--- src/rtl/cla_pipe_addsub_if.sv ---
// Valid/ready operand and result bundle for the pipelined CLA add/sub.
// master drives operands and result-ready; slave is the adder side.
interface cla_pipe_addsub_if #(
    parameter int WIDTH = 16
);
    logic             in_valid;
    logic             in_ready;
    logic [WIDTH-1:0] a;
    logic [WIDTH-1:0] b;
    logic             sub;
    logic             cin;
    logic             out_valid;
    logic             out_ready;
    logic [WIDTH-1:0] sum;
    logic             cout;
    logic             ovf;

    modport master (
        output in_valid, a, b, sub, cin, out_ready,
        input  in_ready, out_valid, sum, cout, ovf
    );

    modport slave (
        input  in_valid, a, b, sub, cin, out_ready,
        output in_ready, out_valid, sum, cout, ovf
    );
endinterface

--- src/rtl/cla_pipe_addsub.sv ---
// Two-stage carry-lookahead adder/subtractor with valid/ready on both sides.
// Stage 1 registers bit and nibble P/G; stage 2 resolves carries and the sum.
module cla_pipe_addsub #(
    parameter int WIDTH = 16
) (
    input logic              clk,
    input logic              rst,
    cla_pipe_addsub_if.slave bus
);
    localparam int NG = WIDTH / 4;

    typedef struct packed {
        logic [WIDTH-1:0] p;
        logic [WIDTH-1:0] g;
        logic [NG-1:0]    gp;
        logic [NG-1:0]    gg;
        logic             c0;
    } s1_t;

    typedef struct packed {
        logic [WIDTH-1:0] sum;
        logic             cout;
        logic             ovf;
    } s2_t;

    // Flattened two-level AND-OR lookahead across four P/G slots.
    function automatic logic [4:1] cla4(
        input logic [3:0] p,
        input logic [3:0] g,
        input logic       c
    );
        logic [4:1] co;
        co[1] = g[0] | (p[0] & c);
        co[2] = g[1] | (p[1] & g[0]) | (p[1] & p[0] & c);
        co[3] = g[2] | (p[2] & g[1]) | (p[2] & p[1] & g[0])
              | (p[2] & p[1] & p[0] & c);
        co[4] = g[3] | (p[3] & g[2]) | (p[3] & p[2] & g[1])
              | (p[3] & p[2] & p[1] & g[0])
              | (p[3] & p[2] & p[1] & p[0] & c);
        return co;
    endfunction

    s1_t              s1_new;
    s1_t              s1_d;
    s1_t              s1_q;
    logic             s1_valid_d;
    logic             s1_valid_q;
    s2_t              s2_new;
    s2_t              s2_d;
    s2_t              s2_q;
    logic             out_valid_d;
    logic             out_valid_q;

    logic [WIDTH-1:0] b_eff;
    logic [3:0]       pk;
    logic [3:0]       gk;
    logic             s2_ready;
    logic             in_ready;
    logic             in_fire;
    logic             s1_adv;

    logic [3:0]       gp4;
    logic [3:0]       gg4;
    logic [4:0]       gc;
    logic [WIDTH-1:0] cb;
    logic [4:1]       nib;
    logic [NG-1:0]    nib_co;
    logic             unused_co;

    assign s2_ready = !out_valid_q || bus.out_ready;
    assign in_ready = !s1_valid_q || s2_ready;
    assign in_fire  = bus.in_valid && in_ready;
    assign s1_adv   = s1_valid_q && s2_ready;

    always_comb begin : stage1_terms
        b_eff     = bus.b ^ {WIDTH{bus.sub}};
        s1_new    = '0;
        s1_new.p  = bus.a ^ b_eff;
        s1_new.g  = bus.a & b_eff;
        s1_new.c0 = bus.cin ^ bus.sub;
        pk        = '0;
        gk        = '0;
        for (int k = 0; k < NG; k++) begin
            pk = s1_new.p[4*k +: 4];
            gk = s1_new.g[4*k +: 4];
            s1_new.gp[k] = &pk;
            s1_new.gg[k] = gk[3] | (pk[3] & gk[2])
                         | (pk[3] & pk[2] & gk[1])
                         | (pk[3] & pk[2] & pk[1] & gk[0]);
        end
    end

    always_comb begin : stage2_carries
        gp4 = '0;
        gg4 = '0;
        // Slots above NG stay P=G=0, so their carries never feed a bit.
        gp4[NG-1:0] = s1_q.gp;
        gg4[NG-1:0] = s1_q.gg;
        gc     = {cla4(gp4, gg4, s1_q.c0), s1_q.c0};
        cb     = '0;
        nib    = '0;
        nib_co = '0;
        for (int k = 0; k < NG; k++) begin
            nib = cla4(s1_q.p[4*k +: 4], s1_q.g[4*k +: 4], gc[k]);
            cb[4*k]         = gc[k];
            cb[4*k+1 +: 3]  = nib[3:1];
            nib_co[k]       = nib[4];
        end
        s2_new.sum  = s1_q.p ^ cb;
        s2_new.cout = gc[NG];
        s2_new.ovf  = cb[WIDTH-1] ^ gc[NG];
        unused_co   = ^{gc, nib_co};
    end

    always_comb begin : next_state
        s1_d        = in_fire ? s1_new : s1_q;
        s1_valid_d  = in_fire ? 1'b1 : (s2_ready ? 1'b0 : s1_valid_q);
        s2_d        = s1_adv ? s2_new : s2_q;
        out_valid_d = s2_ready ? s1_valid_q : out_valid_q;
    end

    always_ff @(posedge clk) begin
        if (rst) begin
            s1_q        <= '0;
            s1_valid_q  <= 1'b0;
            s2_q        <= '0;
            out_valid_q <= 1'b0;
        end else begin
            s1_q        <= s1_d;
            s1_valid_q  <= s1_valid_d;
            s2_q        <= s2_d;
            out_valid_q <= out_valid_d;
        end
    end

    assign bus.in_ready  = in_ready;
    assign bus.out_valid = out_valid_q;
    assign bus.sum       = s2_q.sum;
    assign bus.cout      = s2_q.cout;
    assign bus.ovf       = s2_q.ovf;
endmodule

--- src/flat_wrapper.sv ---
// flat-port wrapper written by rule: the top's interface ports become plain ports
module cla_pipe_addsub_flat 
#(
    parameter int WIDTH = 16
)
  (clk, rst, bus_in_valid, bus_a, bus_b, bus_sub, bus_cin, bus_out_ready, bus_in_ready, bus_out_valid, bus_sum, bus_cout, bus_ovf);
  cla_pipe_addsub_if #(.WIDTH(WIDTH)) bus_i ();
  input logic clk;
  input logic rst;
  input wire logic [$bits(bus_i.in_valid)-1:0] bus_in_valid;
  input wire logic [$bits(bus_i.a)-1:0] bus_a;
  input wire logic [$bits(bus_i.b)-1:0] bus_b;
  input wire logic [$bits(bus_i.sub)-1:0] bus_sub;
  input wire logic [$bits(bus_i.cin)-1:0] bus_cin;
  input wire logic [$bits(bus_i.out_ready)-1:0] bus_out_ready;
  output wire logic [$bits(bus_i.in_ready)-1:0] bus_in_ready;
  output wire logic [$bits(bus_i.out_valid)-1:0] bus_out_valid;
  output wire logic [$bits(bus_i.sum)-1:0] bus_sum;
  output wire logic [$bits(bus_i.cout)-1:0] bus_cout;
  output wire logic [$bits(bus_i.ovf)-1:0] bus_ovf;
  assign bus_i.in_valid = bus_in_valid;
  assign bus_i.a = bus_a;
  assign bus_i.b = bus_b;
  assign bus_i.sub = bus_sub;
  assign bus_i.cin = bus_cin;
  assign bus_i.out_ready = bus_out_ready;
  assign bus_in_ready = bus_i.in_ready;
  assign bus_out_valid = bus_i.out_valid;
  assign bus_sum = bus_i.sum;
  assign bus_cout = bus_i.cout;
  assign bus_ovf = bus_i.ovf;
  cla_pipe_addsub #(.WIDTH(WIDTH)) u_core (.clk(clk), .rst(rst), .bus(bus_i));
endmodule
--- config.mk ---
export PLATFORM = asap7
export DESIGN_NAME = cla_pipe_addsub_flat
export DESIGN_NICKNAME = d
export VERILOG_FILES = /design/src/rtl/cla_pipe_addsub_if.sv /design/src/rtl/cla_pipe_addsub.sv /design/src/flat_wrapper.sv
export SDC_FILE = /design/constraint.sdc
export NUM_CORES = 1
export LEC_CHECK = 0
export BUFFER_PORTS_ARGS = -buffer_cell BUFx4_ASAP7_75t_R
export CORE_MARGIN = 2.5
export CORE_UTILIZATION = 58
export CORNER = BC
export CTS_CLUSTER_SIZE = 24
export DETAILED_ROUTE_END_ITERATION = 10
export GPL_ROUTABILITY_DRIVEN = 0
export GPL_TIMING_DRIVEN = 1
export PLACE_DENSITY = 0.82
export SYNTH_ARGS = -nofsm -noshare
export SYNTH_HDL_FRONTEND = slang
export SYNTH_SLANG_ARGS = --single-unit
--- constraint.sdc ---
# times in ps, capacitances in fF
create_clock -name clk -period 210 [get_ports clk]
set_input_delay 42 -clock clk [delete_from_list [all_inputs] [get_ports clk]]
set_output_delay 42 -clock clk [all_outputs]
set_load 2 [all_outputs]
=== Yosys cells after proc, flatten, opt, wreduce, memory -nomap -nowiden ===
Index checks and enable logic that the tools add are counted.

* Flip-flop bits (word level): 60
* Input bits: 38
* Logic and storage cells: 147

* Muxes and demuxes: 2
* Bitwise operators: 124
* Reduce and logical (&&, ||, !) cells: 11

{| class="wikitable"
|+ Operators with widths
! operator !! count
|-
| 1-bit AND || 72
|-
| 16-bit XOR || 3
|-
| 1-bit bitwise OR || 46
|-
| 16-bit AND || 1
|-
| 4-bit AND reduction || 4
|-
| 1-bit logical AND || 2
|-
| 1-bit logical NOT || 2
|-
| 1-bit logical OR || 2
|-
| 1-bit two-way mux || 2
|-
| 2-bit nonzero test || 1
|-
| 1-bit XOR || 2
|}

=== Longest topological paths before layout ===
Gate-level depths: netlist of run 1.

* Depth after elaboration: 7
* Gate-level depth with buffers: 7

=== Worst setup path after synthesis of run 1 ===
Ideal clock, no wire load.

* Path kind: flip-flop to flip-flop
* Start: reg u_core.s1_valid_q
* End: reg u_core.s1_q (netlist bit u_core.gg4[3])
* Arrival time: 160.2 ps
* Required time: 194.9 ps
* Path slack: 34.7 ps
* Cell stages (with the launch flop): 8
* Buffers on the path: 3
* Clock period less this slack: 175.3 ps
* Cells stage by stage: DFFHQNx1 OR3x1 BUFx6f NAND2x2 BUFx6f BUFx6f OA21x2 OA21x2

* Cells in the longest elaborated chain, start to end: 3

{| class="wikitable"
|+ RTL lines
! what !! line !! source
|-
| start, declared || cla_pipe_addsub.sv:47 || <nowiki>logic s1_valid_q;</nowiki>
|-
| start signal, assigned || cla_pipe_addsub.sv:130 || <nowiki>s1_valid_q <= s1_valid_d;</nowiki>
|-
| 1-bit logical NOT || cla_pipe_addsub.sv:71 || <nowiki>assign in_ready = !s1_valid_q || s2_ready;</nowiki>
|-
| 1-bit logical OR || cla_pipe_addsub.sv:71 ||
|-
| named net bus_in_ready || flat_wrapper.sv:16 || <nowiki>output wire logic [$bits(bus_i.in_ready)-1:0] bus_in_ready;</nowiki>
|-
| 1-bit logical AND || cla_pipe_addsub.sv:72 || <nowiki>assign in_fire = bus.in_valid && in_ready;</nowiki>
|-
| end signal, assigned || cla_pipe_addsub.sv:124 || <nowiki>s1_q <= '0;</nowiki>
|-
| end signal, assigned || cla_pipe_addsub.sv:129 || <nowiki>s1_q <= s1_d;</nowiki>
|-
| end, declared || cla_pipe_addsub.sv:45 || <nowiki>s1_t s1_q;</nowiki>
|}

The timed path passes the listed nets, and every way through them passes these cells.
A chain may end at the register's enable or synchronous reset.

=== Worst setup path in the final report of run 1 ===
* Start: reg u_core.s1_valid_q
* End: out bus_in_ready

* Cells in the longest elaborated chain, start to end: 2

{| class="wikitable"
|+ RTL lines
! what !! line
|-
| 1-bit logical NOT || cla_pipe_addsub.sv:71
|-
| 1-bit logical OR || cla_pipe_addsub.sv:71
|-
| end, declared || flat_wrapper.sv:16
|}

No other way between the ends.

==> flow_summary.toml, run 1 <==
[clock_network]
cts-htree-levels = 3
clkSinkCount = 57
cts_resized = 0
postCtsSetupBuffers = 0
cts_tree = "built"
cts_buffers = 9
cts.clk_slew.worst_paths_ps = 20
clk_path_buf_depth = 2
cts-root-buf = "BUFx2"
clkLatencyLatePin_ps = 44
hold_buffers = 0

[die]
rows = 34
initial_utilization_pct = 59.8
core_sq_um = 85.8
die_y_um = 14.4
dieArea_sq_um = 207
die_w_um = 14.4
io_pins = 58

[yosys]
synth_flop_cell = "DFFHQNx1"
netlist_instances = 382
yosysSeqAreaShare_pct = 32.4
syn-cell-area_sq_um = 51.2
async_reset_ff_share_pct = 0
synth_nets = 420
yosysUniqueCellTypes = 29
synth_area_per_cell_sq_um = 0.134
ys.warnings.count = 1
synth-seq-cells = 57

[timing]
period_share_pct = 95.7
max-slew-margin-rel_pct = 77.7
rsz0062_at_grt = "false"
hold_viol_final = 0
setup_tns_ps = 0
fin_crit_ps = 201
fmax_ghz = 4.98
slew_violations = 0
tightest_slew_ps = 71.5
finalSetupViolCount = 0
clock_skew_ps = 3.69

[cells_and_area]
fill_cells = 434
antenna_cells = 0
drive_gt1_share_pct = 52.2
nets = 476
synthToLayoutAreaGrowth_pct = 15.4
final_util_pct = 68.9

[global_routing]
grt-ovfl-total = 0
grt.busiest_layer = "M2"
grt.total_usage_pct = 5.35
grt_first_pass_wirelength_um = 1480
grt_util_m3_pct = 9.82
grt_pass1_vias = 3170
m4_usage_pct = 1.94
grt_use_m2_pct = 12.2
grt_max_degree = 31

[worst_setup_path]
critPathArrivalTime_ps = 159
endpoint_kind = "primary output"
startpoint_type = "flop"
critPathKind = "flop to primary output"
worstPathRequired_ps = 168
crit_fanout = 6
startpoint = "u_core.s1_valid_q"
r2r-start = "u_core.s1_valid_q"

[route]
drc_errors = 0
wirelength_um = 909
wl_per_cell_um = 1.79
via_per_inst = 6.63
first_iter_violations = 96
drt-pass1-iter-count = 4
vias = 3359
route.antenna.remaining_nets = 0

[power]
leakagePower_nw = 39.6
ir_drop_mv = 5.57
p_per_area_nw_per_um2 = 18000

[status]
outcome = "complete, no violations"

[job]
drv_cap = 0

[min_path]
hold_path_startpoint = "bus_in_valid"
hold_class = "primary input to flop"

[placed_design]
io_buffers = 57
dpl.hpwl_um = 737
-- critical path, stage by stage (launching register included) --
cell,delay [ps]
DFFHQNx1,52
OR3x1,36
BUFx4,26
-- sequential cells by signal, indices dropped and copies added, names as in the netlist --
register              flops
u_core.bus.sum           16
u_core.bus.out_valid      1
u_core.gp4                4
u_core.s1_valid_q         1
u_core.bus.cout           1
u_core.gg4                4
u_core.cb                 1
u_core.bus.ovf            1
u_core.s1_q              28
-- kinds of logic (layout without fill, tap and decap cells) --
| group | Yosys count | after routing | synth area share (%) |
|---|---|---|---|
| XOR/XNOR | 59 | 59 | 18.5 |
| buffers and inverters | 59 | 116 | 7.45 |
| adder cells (fa/ha/maj) | 2 | 2 | 0.512 |
| AO/OA/AOI/OAI | 106 | 106 | 23.4 |
| flip-flops | 57 | 57 | 32.4 |
| AND/OR/NAND/NOR | 99 | 99 | 17.7 |
-- placed cells by master (no fill, tap or decap), types with 10 or more instances in the layout --
cell type   n
BUFx2      10
INVx1      39
XNOR2x2    29
NAND2x1    30
AND2x2     13
DFFHQNx1   57
AO21x1     17
XOR2x2     30
NOR2x1     19
OA21x2     31
BUFx4      57
OA211x2    35
-- path summary, 6_finish.rpt --
path / slack [ps] / depth (start not counted) / end
worst max register to register: 24 / 5 / u_core.gg4[2]
worst max-delay path: 9 / 2 / bus_in_ready
worst min register to register: 44 / 1 / u_core.s1_q[14]
worst min-delay path: 17 / 3 / u_core.s1_valid_q
-- cell type report --
type,instances,area (sq um),area share (%)
Tap cell,68,1.98,3.35
Inverter,39,1.71,2.89
Multi-Input combinational cell,266,30.8,52.1
Clock buffer,12,1.20,2.02
Timing Repair Buffer,65,6.81,11.5
Sequential cell,57,16.6,28.1
-- per-layer routing --
layer  vias up  routed length, um  part of all wire (%)
M1        1397                  -                     -
M2        1778                381                    42
M3         145                404                    44
M4          39                 84                   9.2
M5           0                 39                   4.3
M6           0                  0                     0
M7           -                  0                     0
-- power breakdown --
group          internal [W]  switching, W
registers          0.000447     0.0000275
clock network      0.000126      0.000134
logic              0.000202      0.000129
-- through the flow --
step	hold WS (ps)	std cells	setup WS [ps]	power, W	cell area, sq um
after global placement	42.3	495	12.0	0.000818	57.9
after detailed placement	43.0	495	9.85	0.000822	57.9
after CTS	16.4	507	8.54	0.00107	59.1
final	17.3	507	9.05	0.00107	59.1
after floorplan	41.2	382	34.7	0.000752	51.2
after global routing	16.7	507	4.17	0.00109	59.1
-- cell usage after synthesis (4+ instances only) --
master / number / area, sq um
DFFHQNx1: 57 / 16.6
INVx1: 39 / 1.71
OA211x2: 35 / 4.08
OA21x2: 31 / 3.16
NAND2x1: 30 / 2.62
XOR2x2: 30 / 4.81
XNOR2x2: 29 / 4.65
NOR2x1: 19 / 1.66
AO21x1: 17 / 1.49
AND2x2: 13 / 1.14
BUFx2: 11 / 0.802
AND3x1: 9 / 0.787
AO221x1: 9 / 1.31
OR2x2: 9 / 0.787
OR3x1: 9 / 0.787
AOI21x1: 8 / 0.933
BUFx6f: 6 / 0.875
AND4x1: 4 / 0.408
No activity file was read; power rests on OpenSTA's default activity.
==> run 2: changes to the inputs <==
- CORE_ASPECT_RATIO: default -> 1.2
==> run 2 against run 1 <==
Worst hold slack gained 0.27 ps. Non-clock buffer count grew 4. Routed wire length down 2.8%. Maximum frequency is 3.2% higher. First-iteration DRC count shrank 28%. Combinational power is essentially flat. Global-route usage decreased by 0.11 points. Largest power group unchanged. Highest routed layer unchanged.
==> flow_summary.toml, run 2 (same netlist as run 1, synthesis figures left out) <==
[timing]
clock_skew_ps = 3.13
max-slew-margin-rel_pct = 74.8
finalSetupViolCount = 0
hold_slack_ps = 17.6
rsz0062_at_grt = "false"
period_share_pct = 92.8
fin_crit_ps = 195
tightest_slew_ps = 80.6
setup_tns_ps = 0
fmax_ghz = 5.13
hold_viol_final = 0
slew_violations = 0

[cells_and_area]
mostFrequentLayoutCells = "BUFx4 (57), DFFHQNx1 (57), INVx1 (39)"
nets = 480
top_register = "u_core.s1_q"
largest_reg_flops = 28
drive_gt1_share_pct = 52.7
fin_area_sq_um = 59.5
fill_cells = 464
antenna_cells = 0
synthToLayoutAreaGrowth_pct = 16.2

[route]
wl_per_cell_um = 1.71
drc_errors = 0
route.antenna.remaining_nets = 0
vias = 3324
first_iter_violations = 69
via_per_inst = 6.42
wirelength_um = 884
drt-pass1-iter-count = 3

[clock_network]
cts_tree = "built"
cts-htree-levels = 3
clk_path_buf_depth = 2
postCtsSetupBuffers = 0
cts-root-buf = "BUFx2"
cts_buffers = 9
clkLatencyLatePin_ps = 43
cts_resized = 0
hold_buffers = 0
clkSinkCount = 57
cts.clk_slew.worst_paths_ps = 19

[power]
clkPwrFrac_pct = 22.3
ir_drop_mv = 4.07
leakagePower_nw = 39.7
p_int_w = 0.000748
p_switching_w = 0.000291
switching_share_pct = 28.0
combinationalPowerShare_pct = 32.1
p_per_area_nw_per_um2 = 17500
seqPwrFrac_pct = 45.6

[worst_setup_path]
worstPathRequired_ps = 168
endpoint_kind = "primary output"
cpPeakStageDelay_ps = 48
critPathArrivalTime_ps = 153
critPathKind = "flop to primary output"
crit_fanout = 4
crit_chain = "OR3x1 > BUFx4"
startpoint_type = "flop"
critPathTopFamily = "flip-flops"
slowest_stage = "DFFHQNx1"
path_buf_inv = 1

[global_routing]
grt_max_degree = 24
grt.total_usage_pct = 5.24
grt_first_pass_wirelength_um = 1430
grt-ovfl-total = 0
grt_pass1_vias = 3107

[die]
initial_utilization_pct = 60.1
dieArea_sq_um = 208
die_y_um = 15.3
die_w_um = 13.6
io_pins = 58
core_sq_um = 85.2
rows = 37

[placed_design]
io_buffers = 57
dpl-instance-area_sq_um = 58.5
dpl.hpwl_um = 724

[status]
outcome = "complete, no violations"

[min_path]
hold_class = "primary input to flop"

[job]
drv_cap = 0
-- run 2: metal layers --
layer	wire length [um]	vias up	global-route usage (%)	part of all wire, %
M2	373	1752	12.1	42
M7	0	-	0	0
M1	-	1406	-	-
M3	378	138	8.95	43
M6	0	0	0	0
M4	88	28	2.16	10
M5	43	0	2.66	4.9
-- run 2: layout make-up --
class / instances / area [sq um] / area share (%)
inverters: 39 / 1.71 / 2.87
well taps: 74 / 2.16 / 3.62
repair buffers: 69 / 7.16 / 12.0
flip-flops and latches: 57 / 16.6 / 27.9
multi-input cells: 266 / 30.8 / 51.8
clock buffers: 13 / 1.08 / 1.81
-- run 2: through the flow --
stage / instances / util, % / power (W) / worst slack [ps]
6_report: 518 / 69.8 / 0.00104 / 15.2
5_1_grt: 518 / 69.8 / 0.00107 / 8.22
4_1_cts: 518 / 69.8 / 0.00104 / 13.7
3_5_place_dp: 505 / 68.6 / 0.000824 / 12.8
3_3_place_gp: 505 / 68.6 / 0.000820 / 14.7
2_1_floorplan: 382 / - / 0.000752 / 34.7
-- run 2: final timing paths --
kind,startpoint,to,slack (ps),cells past startpoint
setup reg to reg,u_core.bus.out_valid,u_core.s1_q[34],28,5
hold reg to reg,u_core.s1_q[14],u_core.s1_q[14],44,1
hold / removal,bus_in_valid,u_core.s1_valid_q,18,3
setup / recovery,u_core.bus.out_valid,bus_in_ready,15,2
-- run 2: worst min-delay path: stages --
cell and delay (ps):
BUFx4 17, INVx1 7, AOI21x1 7
-- run 2: power groups by stage --
| stage | clock network (W) | registers, W | logic (W) |
|---|---|---|---|
| 2_1_floorplan | 0 | 0.000486 | 0.000266 |
| 3_3_place_gp | 0 | 0.000488 | 0.000331 |
| 3_5_place_dp | 0 | 0.000489 | 0.000335 |
| 4_1_cts | 0.000232 | 0.000474 | 0.000335 |
| 5_1_grt | 0.000247 | 0.000476 | 0.000348 |
| 6_report | 0.000232 | 0.000474 | 0.000333 |
==> run 3: changes to the inputs <==
--- a/config.mk
+++ b/config.mk
@@ -8,5 +8,7 @@
 export BUFFER_PORTS_ARGS = -buffer_cell BUFx4_ASAP7_75t_R
+export CELL_PAD_IN_SITES_DETAIL_PLACEMENT = 1
+export CELL_PAD_IN_SITES_GLOBAL_PLACEMENT = 2
 export CORE_ASPECT_RATIO = 1.2
 export CORE_MARGIN = 2.5
-export CORE_UTILIZATION = 58
+export CORE_UTILIZATION = 38
 export CORNER = BC
@@ -16,3 +18,3 @@
 export GPL_TIMING_DRIVEN = 1
-export PLACE_DENSITY = 0.82
+export PLACE_DENSITY_LB_ADDON = 0.1
 export SYNTH_ARGS = -nofsm -noshare
--- a/constraint.sdc
+++ b/constraint.sdc
@@ -4,2 +4,2 @@
 set_output_delay 42 -clock clk [all_outputs]
-set_load 2 [all_outputs]
+set_load 5 [all_outputs]
==> run 3 against run 2 <==
Via count decreased by 0.78%. Clock-buffer cell count increased by 3. First-iteration DRC count increased by 1.4%. Global-route usage decreased by 0.88 points. Flip-flop and latch count unchanged. Final cell count increased by 3.7%. Routed wire length increased by 11%. Sequential share of layout area decreased by 0.50 points. Critical path depth unchanged. Non-clock buffer count decreased by 2. Cell area increased by 1.8%. Combinational power increased by 3%. Largest power group unchanged.
==> flow_summary.toml, run 3 (same netlist as run 1, synthesis figures left out) <==
[clock_network]
clkSinkCount = 57
postCtsSetupBuffers = 0
cts-root-buf = "BUFx4"
cts_resized = 0
cts.clk_slew.worst_paths_ps = 14
clk_path_buf_depth = 2
cts-htree-levels = 3
clkLatencyLatePin_ps = 45
hold_buffers = 0
cts_tree = "built"
cts_buffers = 9

[die]
core_sq_um = 131
dieArea_sq_um = 276
die_w_um = 15.6
io_pins = 58
initial_utilization_pct = 39.2
rows = 46
die_y_um = 17.7

[timing]
fmax_ghz = 4.95
finalSetupViolCount = 0
slew_violations = 0
clock_skew_ps = 2.25
rsz0062_at_grt = "false"
period_share_pct = 96.2
setup_tns_ps = 0
max-slew-margin-rel_pct = 77.6
tightest_slew_ps = 71.7
hold_viol_final = 0
fin_crit_ps = 202

[placed_design]
io_buffers = 57
dpl.hpwl_um = 800
dpl-instance-area_sq_um = 58.7
placedCellCount = 521

[cells_and_area]
layout_commonest_cell = "BUFx4"
multiInputGateArea_sq_um = 30.8
mostFrequentLayoutCells = "BUFx4 (66), DFFHQNx1 (57), INVx1 (39)"
fin_area_sq_um = 60.6
fill_cells = 859
largest_reg_flops = 28
final_util_pct = 46.3
finalNonFillerCells = 537
nets = 478
register_area_sq_um = 16.6
antenna_cells = 0
drive_gt1_share_pct = 52.8
synthToLayoutAreaGrowth_pct = 18.3
top_register = "u_core.s1_q"

[min_path]
hold_class = "primary input to flop"

[worst_setup_path]
critPathTopFamily = "flip-flops"
crit_fanout = 6
endpoint_kind = "primary output"
startpoint_type = "flop"
crit_chain = "OR3x1 > BUFx4"
path_buf_inv = 1
worstPathRequired_ps = 168
critPathKind = "flop to primary output"
cpPeakStageDelay_ps = 51
r2r_setup_slack_ps = 29
slowest_stage = "DFFHQNx1"
critPathArrivalTime_ps = 160

[route]
drc_errors = 0
wirelength_um = 979
first_iter_violations = 70
route.antenna.remaining_nets = 0
drt-pass1-iter-count = 4
wl_per_cell_um = 1.82
vias = 3298
via_per_inst = 6.14

[global_routing]
grt.total_usage_pct = 4.36
grt_max_degree = 24
grt-ovfl-total = 0
grt_pass1_vias = 3207
grt_first_pass_wirelength_um = 1570

[status]
outcome = "complete, no violations"

[power]
leakagePower_nw = 40.2
p_per_area_nw_per_um2 = 19600
ir_drop_mv = 8.00

[job]
drv_cap = 0
run 3: worst paths after layout:
path,startpoint,to,depth (start not counted)
hold / removal,bus_in_valid,u_core.s1_valid_q,3
setup reg to reg,u_core.s1_valid_q,u_core.gp4[3],6
hold reg to reg,u_core.s1_q[14],u_core.s1_q[14],1
setup / recovery,u_core.s1_valid_q,bus_in_ready,2
run 3: worst register-to-register path: cells and delay by family, from the launching register on:
kind	cells	stage delay, ps
DFF	1	51
and+or+nand+nor	4	84
buffers and inverters	1	21
AOI/OAI and AO/OA	1	23
run 3: area by class of cell:
class,instances,area share (%)
multi-input cells,266,50.8
clock buffers,16,3.18
inverters,39,2.81
repair buffers,67,11.3
flip-flops and latches,57,27.4
well taps,92,4.43
run 3: report_power, final:
| part | internal [W] | switching (W) |
|---|---|---|
| Combinational | 0.000202 | 0.000141 |
| Clock | 0.000217 | 0.000149 |
| Sequential | 0.000449 | 0.0000271 |
run 3: layer usage:
metal	global-route usage, %	vias to the layer above	wire length (um)
M5	2.19	0	49
M6	0	0	0
M7	0	-	0
M1	-	1405	-
M3	7.35	115	395
M2	9.71	1739	442
M4	2.29	39	91
run 3: per-stage QoR:
stage | setup WS, ps | hold slack, ps | total power (W)
after global routing | 1.06 | 15.7 | 0.00122
after CTS | 5.61 | 15.2 | 0.00120
after global placement | 15.0 | 42.9 | 0.000834
final | 7.97 | 16.7 | 0.00119
after floorplan | 32.5 | 41.2 | 0.000764
after detailed placement | 14.1 | 44.0 | 0.000836
